<file path="src/rtl/bcd_sched_pkg.sv">
// bcd_sched_pkg: shared types and constants for the BCD converter scheduler
package bcd_sched_pkg;
  typedef enum logic {IDLE, RUN} state_t;
  typedef logic [3:0] bcd_digit_t;
  typedef struct packed {
    bcd_digit_t millares;
    bcd_digit_t centenas;
    bcd_digit_t decenas;
    bcd_digit_t unidades;
  } bcd4_t;
  localparam logic [15:0] BCD_MAX = 16'd9999;
endpackage

</file>
<file path="src/rtl/rr_arbiter.sv">
// rr_arbiter: combinational round-robin arbiter, first request at or after ptr wins
module rr_arbiter #(
  parameter int N_REQ = 4
) (
  input  logic [N_REQ-1:0]         req,
  input  logic [$clog2(N_REQ)-1:0] ptr,
  output logic [N_REQ-1:0]         gnt
);
  localparam int PW = $clog2(N_REQ);
  logic [PW-1:0] idx;
  always_comb begin
    gnt = '0;
    idx = '0;
    // scan from the farthest offset down so the nearest requester overwrites
    for (int i = N_REQ - 1; i >= 0; i--) begin
      idx = PW'((int'(ptr) + i) % N_REQ);
      if (req[idx]) gnt = N_REQ'(1) << idx;
    end
  end
endmodule

</file>
<file path="src/rtl/bcd_conv_sched.sv">
// bcd_conv_sched: round-robin scheduler sharing one binary-to-BCD converter.
// Define BCD_CLAMP_EN to clamp inputs above 9999 and flag them on rsp_clamp.
module bcd_conv_sched
  import bcd_sched_pkg::*;
#(
  parameter int N_REQ          = 4,
  parameter int TIMEOUT_CYCLES = 128
) (
  input  logic                 clk,
  input  logic                 rst,
  input  logic [N_REQ-1:0]     req_valid,
  input  logic [16*N_REQ-1:0]  req_data,
  output logic [N_REQ-1:0]     req_ready,
  output logic [N_REQ-1:0]     rsp_valid,
  output logic [15:0]          rsp_bcd,
  output logic                 rsp_error,
  output logic                 rsp_clamp,
  output logic                 busy,
  output logic                 conv_rst,
  output logic [15:0]          conv_numero,
  input  logic [3:0]           conv_millares,
  input  logic [3:0]           conv_centenas,
  input  logic [3:0]           conv_decenas,
  input  logic [3:0]           conv_unidades,
  input  logic                 conv_ready
);
  localparam int PW = $clog2(N_REQ);
  localparam int CW = $clog2(TIMEOUT_CYCLES + 1);
  state_t            state_q, state_d;
  logic [PW-1:0]     ptr_q, ptr_d, gidx_q, gidx_d, gsel;
  logic [CW-1:0]     cnt_q, cnt_d;
  logic [15:0]       numero_q, numero_d, sel_data;
  bcd4_t             bcd_q, bcd_d;
  logic [N_REQ-1:0]  gnt, vld_q, vld_d;
  logic              err_q, err_d, clamp_q, clamp_d, pend_q, pend_d;
  logic              over_in, accept;
  rr_arbiter #(.N_REQ(N_REQ)) u_arb (.req(req_valid), .ptr(ptr_q), .gnt(gnt));
  always_comb begin
    gsel = '0;
    for (int i = 0; i < N_REQ; i++) if (gnt[i]) gsel = PW'(i);
  end
  assign sel_data = req_data[gsel*16 +: 16];
`ifdef BCD_CLAMP_EN
  assign over_in = sel_data > BCD_MAX;
`else
  assign over_in = 1'b0;
`endif
  assign accept      = (state_q == IDLE) && |gnt;
  assign req_ready   = (state_q == IDLE && rst) ? gnt : '0;
  assign rsp_valid   = vld_q;
  assign rsp_bcd     = bcd_q;
  assign rsp_error   = err_q;
  assign rsp_clamp   = clamp_q;
  assign busy        = state_q == RUN;
  assign conv_rst    = state_q == IDLE;
  assign conv_numero = numero_q;
  always_comb begin
    state_d  = state_q;
    ptr_d    = ptr_q;
    gidx_d   = gidx_q;
    cnt_d    = cnt_q;
    numero_d = numero_q;
    bcd_d    = bcd_q;
    vld_d    = '0;
    err_d    = err_q;
    clamp_d  = clamp_q;
    pend_d   = pend_q;
    if (state_q == IDLE) begin
      if (accept) begin
        numero_d = over_in ? BCD_MAX : sel_data;
        pend_d   = over_in;
        gidx_d   = gsel;
        ptr_d    = (gsel == PW'(N_REQ - 1)) ? '0 : gsel + 1'b1;
        cnt_d    = '0;
        state_d  = RUN;
      end
    end else begin
      cnt_d = cnt_q + 1'b1;
      // a completing conversion wins over a timeout landing on the same edge
      if (conv_ready || cnt_d == CW'(TIMEOUT_CYCLES)) begin
        bcd_d   = conv_ready ? {conv_millares, conv_centenas, conv_decenas, conv_unidades} : '0;
        err_d   = !conv_ready;
        clamp_d = pend_q;
        vld_d   = N_REQ'(1) << gidx_q;
        state_d = IDLE;
      end
    end
  end
  always_ff @(posedge clk or negedge rst) begin
    if (!rst) begin
      state_q  <= IDLE;
      ptr_q    <= '0;
      gidx_q   <= '0;
      cnt_q    <= '0;
      numero_q <= '0;
      bcd_q    <= '0;
      vld_q    <= '0;
      err_q    <= 1'b0;
      clamp_q  <= 1'b0;
      pend_q   <= 1'b0;
    end else begin
      state_q  <= state_d;
      ptr_q    <= ptr_d;
      gidx_q   <= gidx_d;
      cnt_q    <= cnt_d;
      numero_q <= numero_d;
      bcd_q    <= bcd_d;
      vld_q    <= vld_d;
      err_q    <= err_d;
      clamp_q  <= clamp_d;
      pend_q   <= pend_d;
    end
  end
endmodule

</file>
<file path="config.mk">
export PLATFORM = asap7
export DESIGN_NAME = bcd_conv_sched
export DESIGN_NICKNAME = d
export VERILOG_FILES = /design/src/rtl/bcd_sched_pkg.sv /design/src/rtl/rr_arbiter.sv /design/src/rtl/bcd_conv_sched.sv
export SDC_FILE = /design/constraint.sdc
export NUM_CORES = 1
export LEC_CHECK = 0
export BUFFER_PORTS_ARGS = -buffer_cell BUFx2_ASAP7_75t_R
export CAP_MARGIN = 20
export CORE_MARGIN = 0.5
export CORE_UTILIZATION = 46
export CORNER = WC
export DETAILED_ROUTE_END_ITERATION = 10
export PLACE_DENSITY = 0.76
export SLEW_MARGIN = 20
export SYNTH_ARGS = -nofsm -noshare
export SYNTH_HDL_FRONTEND = slang
export SYNTH_HIERARCHICAL = 1
export SYNTH_MINIMUM_KEEP_SIZE = 0
export SYNTH_SLANG_ARGS = --single-unit
export TNS_END_PERCENT = 30
</file>
<file path="constraint.sdc">
# times in ps, capacitances in fF
create_clock -name clk -period 512 [get_ports clk]
set_input_delay 102.4 -clock clk [delete_from_list [all_inputs] [get_ports clk]]
set_output_delay 102.4 -clock clk [all_outputs]
set_load 0.5 [all_outputs]
</file>
After elaboration in Yosys (flattened, before gate mapping)
Index checks and enable logic that the tools add are counted.

Flip-flop bits (word level): 50. Input bits: 87. Output and inout bits: 44.

$add $sub $neg: 5. $lt $le $gt $ge: 4. Eq/ne operators: 2. Shifts and indexed selects: 6. Multiplexer cells: 25. Bitwise gates (word level): 1. Reductions and logical operators: 8.

Operators by type and width (count): $shiftx 64x7->16 (1); $mux 4 (7); $shl 1x2->4 const A (5); $mux 16 (1); $mux 8 (2); $lt 2x3->1 const B (4); $add 8x1->8 const B (1); $bmux 1 s2 (4); $eq 8x8->1 const B (1); $mux 1 (8); $mux 2 (3); $add 2x1->2 const B (2); $add 2x2->2 const B (2); $reduce_and 2->1 (2); $reduce_or 4->1 (1); $eq 2x2->1 const B (1); $logic_and 1x1->1 (2); $reduce_bool 2->1 (1); $logic_not 1->1 (1); $logic_or 1x1->1 (1); $not 1->1 (1).

Longest topological paths before layout
Gate-level depths: netlist (run 1).

Depth after elaboration: 12. Mapped depth: 11.

By module
Netlist (run 1), hierarchy kept.

Modules (own cells, without submodules): bcd_conv_sched (times used 1, cells an instance 283, area each 40.328 µm², sequential area each 18.954 µm²); rr_arbiter (times used 1, cells an instance 24, area each 2.333 µm², sequential area each 0.000 µm²).

Worst setup path before layout (run 1)
No wires, ideal clock.

Kind: register to register. From: register ptr_q[1]. To: register cnt_q[6]. Library setup time: 38.1 ps. Arrival time: 518.8 ps. Data required time: 473.9 ps. Setup slack: -44.9 ps. Cell stages (with the launch flop): 12. Path buffers: 4. Clock period less this slack: 556.9 ps. Cells stage by stage: DFFASRHQNx1 -> INVx1 -> BUFx6f -> AO21x1 -> AO32x1 -> BUFx3 -> BUFx2 -> OR4x1 -> OR2x2 -> BUFx2 -> OA211x2 -> AOI21x1.

Word-level cells in the longest chain between the ends: 10. Elaborated cells between the ends (all ways): 22. Classes of those cells: 3 x add/sub; 4 x shift; 12 x mux; 3 x reduce/logical.

RTL lines: start: declaration (RTL line bcd_conv_sched.sv:30) `logic [PW-1:0] ptr_q, ptr_d, gidx_q, gidx_d, gsel;`; start signal: assignment (RTL line bcd_conv_sched.sv:103) `ptr_q <= ptr_d;`; $add 2x2->2 (RTL line rr_arbiter.sv:16) `idx = PW'((int'(ptr) + i) % N_REQ);`; $bmux 1 s2 (RTL line rr_arbiter.sv:17) `if (req[idx]) gnt = N_REQ'(1) << idx;`; $mux 1 (not written as such) (RTL line rr_arbiter.sv:17); $mux 4 (3 in a row) (RTL line rr_arbiter.sv:17); $mux 4 * (RTL line rr_arbiter.sv:17); named net gnt[2] (RTL line bcd_conv_sched.sv:34) `logic [N_REQ-1:0] gnt, vld_q, vld_d;`; $reduce_or 4->1 * (RTL line bcd_conv_sched.sv:48) `assign accept = (state_q == IDLE) && |gnt;`; $logic_and 1x1->1 * (RTL line bcd_conv_sched.sv:48); $reduce_bool 2->1 (no source line) *; end signal: assignment (RTL line bcd_conv_sched.sv:105) `cnt_q <= cnt_d;`; end: declaration (RTL line bcd_conv_sched.sv:31) `logic [CW-1:0] cnt_q, cnt_d;`.

Mark *: on every way through the listed nets, which the timed path passes. The rest lies on a longest branch. The select of a mux whose other input is x is not followed. A chain may end at the register's enable or synchronous reset.

Worst setup path after layout (run 1)
From: register ptr_q[0]. To: output req_ready[0].

Word-level cells in the longest chain between the ends: 8. Elaborated cells between the ends (all ways): 20. Classes of those cells: 3 x add/sub; 4 x shift; 13 x mux.

RTL lines: $add 2x2->2 (RTL line rr_arbiter.sv:16); $bmux 1 s2 (RTL line rr_arbiter.sv:17); $mux 1 (not written as such) (RTL line rr_arbiter.sv:17); $mux 4 (3 in a row) (RTL line rr_arbiter.sv:17); $mux 4 * (RTL line rr_arbiter.sv:17); named net gnt[0] (RTL line bcd_conv_sched.sv:34); $mux 4 * (RTL line bcd_conv_sched.sv:49) `assign req_ready = (state_q == IDLE && rst) ? gnt : '0;`; end: declaration (RTL line bcd_conv_sched.sv:13) `output logic [N_REQ-1:0] req_ready,`.

Marked as above.

==> results.sh, run 1 <==
export IMPL_status="complete, no violations"
export IMPL_timing_clock_skew_ps=10.1
export IMPL_clkPwrFrac_pct=9.4
export IMPL_drive_gt1_share_pct=44.1
export IMPL_start_util_pct=47.2
export IMPL_areaGrowthSynthToFinish_pct=29.4
export IMPL_power_share_sequential_pct=34.4
export IMPL_share_comb_of_total_power_pct=56.3
export IMPL_cts_clk_slew_worst_paths_ps=77
export IMPL_power_switching_fraction_pct=38.1
export IMPL_io_pin_count=131
export IMPL_timing_hold_violations_final=0
export IMPL_yosysSeqAreaShare_pct=44.4
export IMPL_instances_no_fill=539
export IMPL_total_routing_resource_utilization_after_global_routing_pct=10.1
export IMPL_routed_via_count=3596
export IMPL_worst_setup_path_type="flip-flop to output pin"
export IMPL_timing_setup_tns_ps=0
export IMPL_grt_setup_unrepaired="yes"
export IMPL_cts_buffers_inserted=5
export IMPL_timing_critical_path_to_type="output pin"
export IMPL_final_min_period_over_clock_period_pct=98.8
export IMPL_first_pass_detailed_route_iteration_total=4
export IMPL_dieHeight_um=10.6
export IMPL_clock_root_buffer="BUFx2_ASAP7_75t_R"
export IMPL_layout_min_cycle_time_ps=506
export IMPL_finalNetCount=555
export IMPL_post_layout_total_power_w=0.000460
export IMPL_synth_cell_type_count=32
export IMPL_wl_per_cell_um=1.74
export IMPL_vias_per_cell=6.67
export IMPL_cap_violations=0
export IMPL_finalSetupViolations=0
export IMPL_clock_tree_htree_level_count=2
export IMPL_place_port_buffers=129
export IMPL_slew_headroom_pct=33.5
export IMPL_detailedRoute_firstIterationViolations=122
export IMPL_p_int_w=0.000285
export IMPL_place_inst=532
export IMPL_core_area_um2=90.3
export IMPL_finalMaxSlewViolations=0
export IMPL_tritoncts_clock_tree="done"
export IMPL_via_count_of_the_first_global_routing_pass=3464
export IMPL_clk_latency_ps=89
export IMPL_warnings_synthesis=33
export IMPL_critical_path_required_ps=410
export IMPL_worst_ep_arrival_time_ps=404
export IMPL_clock_sinks=50
export IMPL_post_detailed_routing_wire_length_um=939
export IMPL_netlist_instances=307
export IMPL_placementRows=35
export IMPL_remaining_drc_errors=0
export IMPL_grt_ovfl_total=0
export IMPL_setup_reg_to_reg_worst_slack_ps=15
export IMPL_power_ir_vdd_worst_v=0.00227
export IMPL_power_per_cell_area_nw_per_um2=8340
export IMPL_fillerInstances=534
export IMPL_post_synth_instance_area_um2=42.7
export IMPL_dieWidth_um=10.6
export IMPL_cp_start_kind="flip-flop"
export IMPL_max_slew_worst_pin_slew_ps=213
export IMPL_critical_path_max_fanout=5
export IMPL_die_area_um2=113
export IMPL_gp_routability_congestion=0.574
export IMPL_max_clock_path_buffers=2
export IMPL_layout_area_seq_um2=19.0
export IMPL_multiInputGateArea_um2=17.4
export IMPL_power_leakage_nw=502
export IMPL_largest_net_degree_at_the_start_of_global_routing=45
export IMPL_grt_pass1_wl_um=1490
export IMPL_power_switching_w=0.000175
export IMPL_synth_seq_cells=50
export IMPL_dp_hpwl_um=740
export IMPL_routed_antenna_nets=0
export IMPL_hold_class="input pin to async pin"
export IMPL_maxClockFrequency_mhz=1980
export IMPL_post_synth_cell_area_avg_um2=0.139
export IMPL_antenna_diode_count=0
[flip-flops by register name, summed over array words and instances, names as in the netlist]
register     count
busy             1
rsp_error        1
rsp_bcd         16
gidx_q           2
conv_numero     16
rsp_valid        4
cnt_q            8
ptr_q            2
[placed cells by master (no fill, tap or decap), types with 2 or more instances in the layout]
| cell type | n |
|---|---|
| OA21x2_ASAP7_75t_R | 4 |
| BUFx6f_ASAP7_75t_R | 2 |
| NAND2x1_ASAP7_75t_R | 5 |
| OA211x2_ASAP7_75t_R | 17 |
| AO32x1_ASAP7_75t_R | 18 |
| TIEHIx1_ASAP7_75t_R | 50 |
| BUFx2_ASAP7_75t_R | 144 |
| AO221x1_ASAP7_75t_R | 3 |
| AOI22x1_ASAP7_75t_R | 3 |
| OR4x2_ASAP7_75t_R | 2 |
| OR2x2_ASAP7_75t_R | 4 |
| AO222x2_ASAP7_75t_R | 13 |
| AND2x2_ASAP7_75t_R | 5 |
| INVx3_ASAP7_75t_R | 3 |
| AND3x1_ASAP7_75t_R | 9 |
| AO22x1_ASAP7_75t_R | 11 |
| AO21x1_ASAP7_75t_R | 27 |
| NOR2x1_ASAP7_75t_R | 6 |
| OAI22x1_ASAP7_75t_R | 5 |
| DFFASRHQNx1_ASAP7_75t_R | 50 |
| BUFx3_ASAP7_75t_R | 7 |
| AOI21x1_ASAP7_75t_R | 6 |
| INVx1_ASAP7_75t_R | 56 |
| OR3x1_ASAP7_75t_R | 2 |
| OAI21x1_ASAP7_75t_R | 8 |
[cells by family after synthesis]
kind of cell / share of synthesized area, %
buf+inv: 14.6
flops: 44.4
xor+xnor: 0.376
compound gates: 32.6
simple gates: 7.83
other cells: 0.205
[power groups by stage]
stage / Combinational, W / Clock, W / Sequential (W)
4_1_cts: 0.000263 / 0.0000437 / 0.000158
6_report: 0.000259 / 0.0000431 / 0.000158
2_1_floorplan: 0.000215 / 0 / 0.000158
3_3_place_gp: 0.000256 / 0 / 0.000160
3_5_place_dp: 0.000259 / 0 / 0.000161
5_1_grt: 0.000273 / 0.0000461 / 0.000160
[critical path, cell delays in order, from the launching register on]
cell and delay [ps]:
DFFASRHQNx1_ASAP7_75t_R 101, INVx1_ASAP7_75t_R 23, BUFx3_ASAP7_75t_R 35, NAND2x1_ASAP7_75t_R 15
AO21x1_ASAP7_75t_R 35, AOI21x1_ASAP7_75t_R 31, AND3x1_ASAP7_75t_R 44, BUFx2_ASAP7_75t_R 28
[through the flow]
step / hold slack [ps] / cell area [um2] / utilization [%] / setup WS (ps)
floorplan: 74.2 / 45.0 / - / -17.3
detailed placement: 94.7 / 54.3 / 60.2 / 3.23
CTS: 22.0 / 55.5 / 61.4 / -5.57
finish: 21.4 / 55.2 / 61.1 / 6.09
global placement: 92.6 / 54.3 / 60.2 / 13.5
global route: 18.2 / 55.2 / 61.1 / -11.3
[area by class of cell]
type / instances / share of cell area [%]
tie cells: 51 / 4.04
clock buffers: 5 / 0.660
repair buffers: 148 / 20.0
flip-flops and latches: 50 / 34.3
well taps: 70 / 3.70
clock inverters: 3 / 0.924
inverters: 59 / 4.81
multi-input cells: 153 / 31.5
[cells in the mapped netlist]
library cell	n	area [um2]
INVx1_ASAP7_75t_R	57	2.49
AO221x1_ASAP7_75t_R	3	0.437
TIEHIx1_ASAP7_75t_R	1	0.0437
AO32x1_ASAP7_75t_R	18	2.10
DFFASRHQNx1_ASAP7_75t_R	50	19.0
INVx3_ASAP7_75t_R	1	0.0729
OA21x2_ASAP7_75t_R	4	0.408
OA211x2_ASAP7_75t_R	17	1.98
TIELOx1_ASAP7_75t_R	1	0.0437
AO222x2_ASAP7_75t_R	13	2.27
INVx2_ASAP7_75t_R	1	0.0583
OAI21x1_ASAP7_75t_R	8	0.933
AND3x1_ASAP7_75t_R	9	0.787
AO21x1_ASAP7_75t_R	27	2.36
BUFx6f_ASAP7_75t_R	4	0.583
OR2x2_ASAP7_75t_R	4	0.350
OR5x2_ASAP7_75t_R	1	0.131
AOI21x1_ASAP7_75t_R	6	0.700
BUFx3_ASAP7_75t_R	11	0.962
AND2x2_ASAP7_75t_R	5	0.437
AO21x2_ASAP7_75t_R	1	0.102
XNOR2x2_ASAP7_75t_R	1	0.160
OR3x1_ASAP7_75t_R	2	0.175
OR4x1_ASAP7_75t_R	1	0.102
AOI22x1_ASAP7_75t_R	3	0.437
NAND2x1_ASAP7_75t_R	5	0.437
AO22x1_ASAP7_75t_R	11	1.44
BUFx2_ASAP7_75t_R	28	2.04
NOR2x1_ASAP7_75t_R	6	0.525
OR4x2_ASAP7_75t_R	2	0.233
NOR3x1_ASAP7_75t_R	1	0.160
OAI22x1_ASAP7_75t_R	5	0.729
[metal layers]
| layer | wire length, um | GRT usage [%] | part of all wire [%] | vias up |
|---|---|---|---|---|
| M1 | - | - | - | 1341 |
| M2 | 298 | 22.4 | 32 | 1880 |
| M3 | 468 | 20.4 | 50 | 264 |
| M4 | 88 | 2.29 | 9.4 | 109 |
| M5 | 84 | 4.48 | 8.9 | 2 |
| M6 | 0 | 0 | 0 | 0 |
| M7 | 0 | 0 | 0 | - |
[path summary, 6_finish.rpt]
path	from	end	cells past startpoint
setup / recovery	ptr_q[0]	req_ready[0]	7
setup reg to reg	ptr_q[1]	conv_numero[13]	8
max in group asynchronous	rst	cnt_q[7]	3
hold / removal	rst	conv_numero[5]	2
min in group clk	conv_centenas[1]	rsp_bcd[9]	2
hold reg to reg	cnt_q[3]	cnt_q[3]	1
[repair_timing]
action | 4_1_cts | 5_1_grt
pin swaps | 1 | 3
resized for setup | 8 | 0
hold buffers | 1 | 0
setup endpoints to repair | 11 | 14
hold endpoints to repair | 6 | 0
setup buffers | 2 | 0
Power figures use the tool's default switching activity.
==> run 2: changes to the inputs <==
RECOVER_POWER = 25   (was not set)
==> results.sh, run 2 (synthesis gave the netlist of run 1 again) <==
export IMPL_dp_hpwl_um=740
export IMPL_areaGrowthSynthToFinish_pct=29.4
export IMPL_slowest_delay_ps=101
export IMPL_finalSetupViolations=0
export IMPL_wl_per_cell_um=1.74
export IMPL_clock_root_buffer="BUFx2_ASAP7_75t_R"
export IMPL_reg2reg_to="conv_numero[13]"
export IMPL_r2r_start="ptr_q[1]"
export IMPL_timing_critical_path_to_type="output pin"
export IMPL_critical_path_max_fanout=5
export IMPL_instances_no_fill=539
export IMPL_remaining_drc_errors=0
export IMPL_routed_antenna_nets=0
export IMPL_cts_clk_slew_worst_paths_ps=77
export IMPL_detailedRoute_firstIterationViolations=122
export IMPL_critical_path_slowest_cell="DFFASRHQNx1_ASAP7_75t_R"
export IMPL_cp_endpoint="req_ready[0]"
export IMPL_clock_sinks=50
export IMPL_worst_ep_arrival_time_ps=404
export IMPL_power_per_cell_area_nw_per_um2=8340
export IMPL_crit_chain="INVx1, BUFx3, NAND2x1, AO21x1, AOI21x1, AND3x1, BUFx2"
export IMPL_gp_routability_congestion=0.574
export IMPL_maxClockFrequency_mhz=1980
export IMPL_start_util_pct=47.2
export IMPL_antenna_diode_count=0
export IMPL_clk_latency_ps=89
export IMPL_final_min_period_over_clock_period_pct=98.8
export IMPL_layout_min_cycle_time_ps=506
export IMPL_largest_net_degree_at_the_start_of_global_routing=45
export IMPL_max_slew_worst_pin_slew_ps=303
export IMPL_status="complete, no violations"
export IMPL_drive_gt1_share_pct=44.1
export IMPL_place_port_buffers=129
export IMPL_dieHeight_um=10.6
export IMPL_ff2ff_path_depth=8
export IMPL_placementRows=35
export IMPL_cap_violations=0
export IMPL_io_pin_count=131
export IMPL_total_routing_resource_utilization_after_global_routing_pct=10.1
export IMPL_mostFrequentLayoutCell="BUFx2_ASAP7_75t_R"
export IMPL_post_detailed_routing_wire_length_um=939
export IMPL_post_layout_total_power_w=0.000460
export IMPL_setup_reg_to_reg_worst_slack_ps=15
export IMPL_place_inst=532
export IMPL_finalMaxSlewViolations=0
export IMPL_timing_hold_violations_final=0
export IMPL_via_count_of_the_first_global_routing_pass=3464
export IMPL_grt_pass1_wl_um=1490
export IMPL_vias_per_cell=6.67
export IMPL_finalNetCount=555
export IMPL_first_pass_detailed_route_iteration_total=4
export IMPL_die_area_um2=113
export IMPL_tritoncts_clock_tree="done"
export IMPL_routed_via_count=3596
export IMPL_power_ir_vdd_worst_v=0.00227
export IMPL_crit_path_start="ptr_q[0]"
export IMPL_timing_clock_skew_ps=10.1
export IMPL_worst_setup_path_type="flip-flop to output pin"
export IMPL_slew_headroom_pct=5.41
export IMPL_dieWidth_um=10.6
export IMPL_grt_setup_unrepaired="yes"
export IMPL_hold_class="input pin to async pin"
export IMPL_cts_buffers_inserted=5
export IMPL_grt_ovfl_total=0
export IMPL_max_clock_path_buffers=2
export IMPL_utilization_pct=61.1
export IMPL_final_cell_mix="BUFx2_ASAP7_75t_R, INVx1_ASAP7_75t_R, DFFASRHQNx1_ASAP7_75t_R, TIEHIx1_ASAP7_75t_R, AO21x1_ASAP7_75t_R"
export IMPL_critical_path_required_ps=410
export IMPL_clock_tree_htree_level_count=2
export IMPL_power_leakage_nw=501
export IMPL_cp_start_kind="flip-flop"
export IMPL_core_area_um2=90.3
## run 2: cell count changes in the layout (fill, tap and decap cells not counted)
| cell | previous run | this run |
|---|---|---|
| BUFx2_ASAP7_75t_R | 144 | 145 |
| BUFx3_ASAP7_75t_R | 7 | 6 |
## run 2: repair_timing
action                                  CTS  global route
resized for setup                         8             0
setup buffers                             2             0
pin swaps                                 1             3
hold endpoints to repair                  6             0
cloned                                    0             0
endpoints found under the setup margin   11            14
hold buffers                              1             0
## run 2: cell type report
class	instances	area [um2]
fillers	535	35.1
flip-flops and latches	50	19.0
multi-input cells	153	17.4
repair buffers	148	11.0
inverters	59	2.65
tie cells	51	2.23
well taps	70	2.04
clock inverters	3	0.510
clock buffers	5	0.365
## run 2: critical path: cells and delay by family (launching register included)
kind	cells	cell delay, ps
flip-flops	1	101
AO/OA/AOI/OAI	2	66
buffers and inverters	3	87
AND/OR/NAND/NOR	2	59
## run 2: worst min-delay path by stage
stage | cells after the start | slack, ps | from | to
after global placement | 1 | 93 | cnt_q[3] | cnt_q[3]
after CTS | 2 | 22 | rst | conv_numero[6]
after global routing | 2 | 18 | rst | conv_numero[6]
final | 2 | 21 | rst | conv_numero[5]
after floorplan | 0 | 74 | rst | busy
after detailed placement | 1 | 95 | cnt_q[3] | cnt_q[3]
## run 2: metal layers
| layer | share of wire (%) | wire, um | track usage, % | up-vias |
|---|---|---|---|---|
| M7 | 0 | 0 | 0 | - |
| M6 | 0 | 0 | 0 | 0 |
| M5 | 8.9 | 84 | 4.48 | 2 |
| M4 | 9.4 | 88 | 2.29 | 109 |
| M3 | 50 | 468 | 20.4 | 264 |
| M2 | 32 | 298 | 22.4 | 1880 |
| M1 | - | - | - | 1341 |
## run 2: power breakdown
part	internal (W)	switching, W	total [W]	leakage [nW]
combinational	0.000132	0.000127	0.000259	379
clock	0.0000113	0.0000318	0.0000431	9.55
sequential	0.000141	0.0000169	0.000158	112
## run 2: through the flow
step | setup TNS (ps) | hold WS (ps) | area, um2 | setup slack, ps
finish | 0 | 21.2 | 55.2 | 6.09
global placement | 0 | 92.6 | 54.3 | 13.5
global route | -11.3 | 18.1 | 55.2 | -11.3
CTS | -8.49 | 22.0 | 55.5 | -5.57
detailed placement | 0 | 94.7 | 54.3 | 3.23
floorplan | -17.3 | 74.2 | 45.0 | -17.3
==> run 3: changes to the inputs <==
BUFFER_PORTS_ARGS = not set   (was -buffer_cell BUFx2_ASAP7_75t_R)
CORE_UTILIZATION = 55   (was 46)
DONT_BUFFER_PORTS = 1   (was not set)
PLACE_DENSITY = 0.73   (was 0.76)
SYNTH_HIERARCHICAL = not set   (was 1)
SYNTH_MINIMUM_KEEP_SIZE = not set   (was 0)
==> results.sh, run 3 <==
export IMPL_first_pass_detailed_route_iteration_total=4
export IMPL_grt_setup_unrepaired="no"
export IMPL_areaGrowthSynthToFinish_pct=6.88
export IMPL_hold_ws_ps=11.9
export IMPL_via_count_of_the_first_global_routing_pass=2875
export IMPL_timing_critical_path_mode_cell="AO21x1_ASAP7_75t_R"
export IMPL_start_util_pct=56.2
export IMPL_power_ir_vdd_worst_v=0.00172
export IMPL_critical_path_buf_inv_count=1
export IMPL_critical_path_slowest_cell="DFFASRHQNx1_ASAP7_75t_R"
export IMPL_p_int_w=0.000184
export IMPL_post_synth_top_area_fraction_pct=45.2
export IMPL_clock_root_buffer="BUFx2_ASAP7_75t_R"
export IMPL_cts_buffers_inserted=5
export IMPL_wl_per_cell_um=2.07
export IMPL_warnings_synthesis=1
export IMPL_die_area_um2=94.7
export IMPL_cap_violations=0
export IMPL_yosys_cell_count_top_type="DFFASRHQNx1_ASAP7_75t_R"
export IMPL_timing_critical_path_to_type="output pin"
export IMPL_io_pin_count=131
export IMPL_clock_tree_htree_level_count=2
export IMPL_synth_top_area_cell="DFFASRHQNx1_ASAP7_75t_R"
export IMPL_power_switching_fraction_pct=33.2
export IMPL_post_synth_cell_area_avg_um2=0.143
export IMPL_synth_seq_cells=50
export IMPL_critical_path_required_ps=410
export IMPL_final_min_period_over_clock_period_pct=93.8
export IMPL_utilization_pct=60.1
export IMPL_pre_cts_ws_ps=33.9
export IMPL_netlist_instances=294
export IMPL_clock_sinks=50
export IMPL_max_clock_path_buffers=2
export IMPL_place_port_buffers=0
export IMPL_violations="slew limit"
export IMPL_finalMaxSlewViolations=51
export IMPL_synth_cell_type_count=26
export IMPL_dieHeight_um=9.73
export IMPL_dp_hpwl_um=590
export IMPL_layout_setup_ws_ps=31.6
export IMPL_cp_start_kind="flip-flop"
export IMPL_final_cell_mix="DFFASRHQNx1_ASAP7_75t_R, TIEHIx1_ASAP7_75t_R, INVx1_ASAP7_75t_R"
export IMPL_hold_class="input pin to flip-flop"
export IMPL_slew_headroom_pct=-3.26
export IMPL_timing_hold_violations_final=0
export IMPL_clk_latency_ps=85
export IMPL_synthFlopType="DFFASRHQNx1_ASAP7_75t_R"
export IMPL_critical_path_max_fanout=5
export IMPL_drive_gt1_share_pct=26.7
export IMPL_gp_routability_congestion=0.566
export IMPL_core_area_um2=74.6
export IMPL_crit_chain="BUFx3, AO21x1, AOI21x1, AO21x1, AND4x1"
export IMPL_detailedRoute_firstIterationViolations=95
export IMPL_post_synth_instance_area_um2=41.9
export IMPL_power_leakage_nw=366
export IMPL_cts_clk_slew_worst_paths_ps=68
export IMPL_layout_min_cycle_time_ps=480
export IMPL_routed_antenna_nets=0
export IMPL_place_inst=375
export IMPL_synth_top_cells_by_count="DFFASRHQNx1_ASAP7_75t_R, INVx1_ASAP7_75t_R, AO21x1_ASAP7_75t_R, BUFx2_ASAP7_75t_R, OA211x2_ASAP7_75t_R"
export IMPL_timing_setup_tns_ps=0
export IMPL_grt_ovfl_total=0
export IMPL_power_share_sequential_pct=43.9
export IMPL_largest_net_degree_at_the_start_of_global_routing=51
export IMPL_total_routing_resource_utilization_after_global_routing_pct=10.3
export IMPL_grt_pass1_wl_um=1300
export IMPL_post_detailed_routing_wire_length_um=807
export IMPL_tritoncts_clock_tree="done"
export IMPL_share_comb_of_total_power_pct=38.5
export IMPL_finalNetCount=412
export IMPL_finalSetupViolations=0
export IMPL_routed_via_count=3019
export IMPL_vias_per_cell=7.74
export IMPL_status="finished, violations left"
export IMPL_remaining_drc_errors=0
export IMPL_worst_ep_arrival_time_ps=378
export IMPL_dieWidth_um=9.73
export IMPL_instances_no_fill=390
export IMPL_maxClockFrequency_mhz=2080
export IMPL_power_per_cell_area_nw_per_um2=6160
export IMPL_antenna_diode_count=0
export IMPL_cpLargestDelayFamily="flip-flops"
export IMPL_power_switching_w=0.0000919
export IMPL_async_set_or_reset_flop_fraction_in_the_synthesized_netlist_pct=100
export IMPL_placementRows=32
export IMPL_clkPwrFrac_pct=17.6
export IMPL_max_slew_worst_pin_slew_ps=330
export IMPL_timing_clock_skew_ps=9.98
export IMPL_worst_setup_path_type="flip-flop to output pin"
export IMPL_synthTopCellsByArea="DFFASRHQNx1_ASAP7_75t_R, OA222x2_ASAP7_75t_R, AO21x1_ASAP7_75t_R"
export IMPL_slowest_delay_ps=122
export IMPL_yosysSeqAreaShare_pct=45.2
[run 3: worst paths after layout]
kind / start / end / slack (ps) / cells past startpoint
min in group asynchronous: rst / conv_numero[0] / 78 / 1
max in group asynchronous: rst / cnt_q[3] / 359 / 1
min reg2reg: rsp_error / rsp_error / 86 / 1
max: ptr_q[1] / req_ready[0] / 32 / 5
min: conv_millares[2] / rsp_bcd[14] / 12 / 1
max reg2reg: ptr_q[1] / conv_numero[7] / 46 / 5
[run 3: layout make-up]
type | count | area [um2]
clock buffer | 7 | 0.773
clock inverter | 1 | 0.0729
fill | 428 | 29.8
inverter | 49 | 2.14
multi-input combinational | 154 | 17.7
sequential | 50 | 19.0
tap | 64 | 1.87
tie | 51 | 2.23
timing repair buffer | 14 | 1.06
[run 3: power groups by stage]
stage,sequential [W],clock (W),combinational (W)
after floorplan,0.000122,0,0.0000997
after global placement,0.000126,0,0.0000970
after detailed placement,0.000126,0,0.0000981
after CTS,0.000123,0.0000499,0.000103
after global routing,0.000123,0.0000526,0.000112
final,0.000121,0.0000487,0.000106
[run 3: per-stage QoR]
stage	cell area (um2)	total power (W)
final	44.8	0.000276
after CTS	44.8	0.000276
after global placement	43.4	0.000223
after detailed placement	43.4	0.000224
after global routing	44.8	0.000288
after floorplan	44.1	0.000222
[run 3: repair_timing]
action / CTS / global route
endpoints found under the setup margin: 1 / 1
setup buffers: 3 / 2
endpoints found under the hold margin: 51 / 0
hold buffers: 2 / 0
[run 3: layer usage]
metal / routed length, um / vias to the layer above / GRT usage, %
M1: - / 1066 / -
M2: 252 / 1574 / 21.4
M3: 385 / 278 / 20.2
M4: 102 / 101 / 4.14
M5: 66 / 0 / 4.97
M6: 0 / 0 / 0
M7: 0 / - / 0
[run 3: kinds of logic (layout without fill, tap and decap cells)]
family          Yosys count  after routing  synth area share [%]
compound gates          123            123                  35.7
other cells               2             51                 0.209
buf+inv                  88             71                  12.3
simple gates             31             31                  6.60
flops                    50             50                  45.2
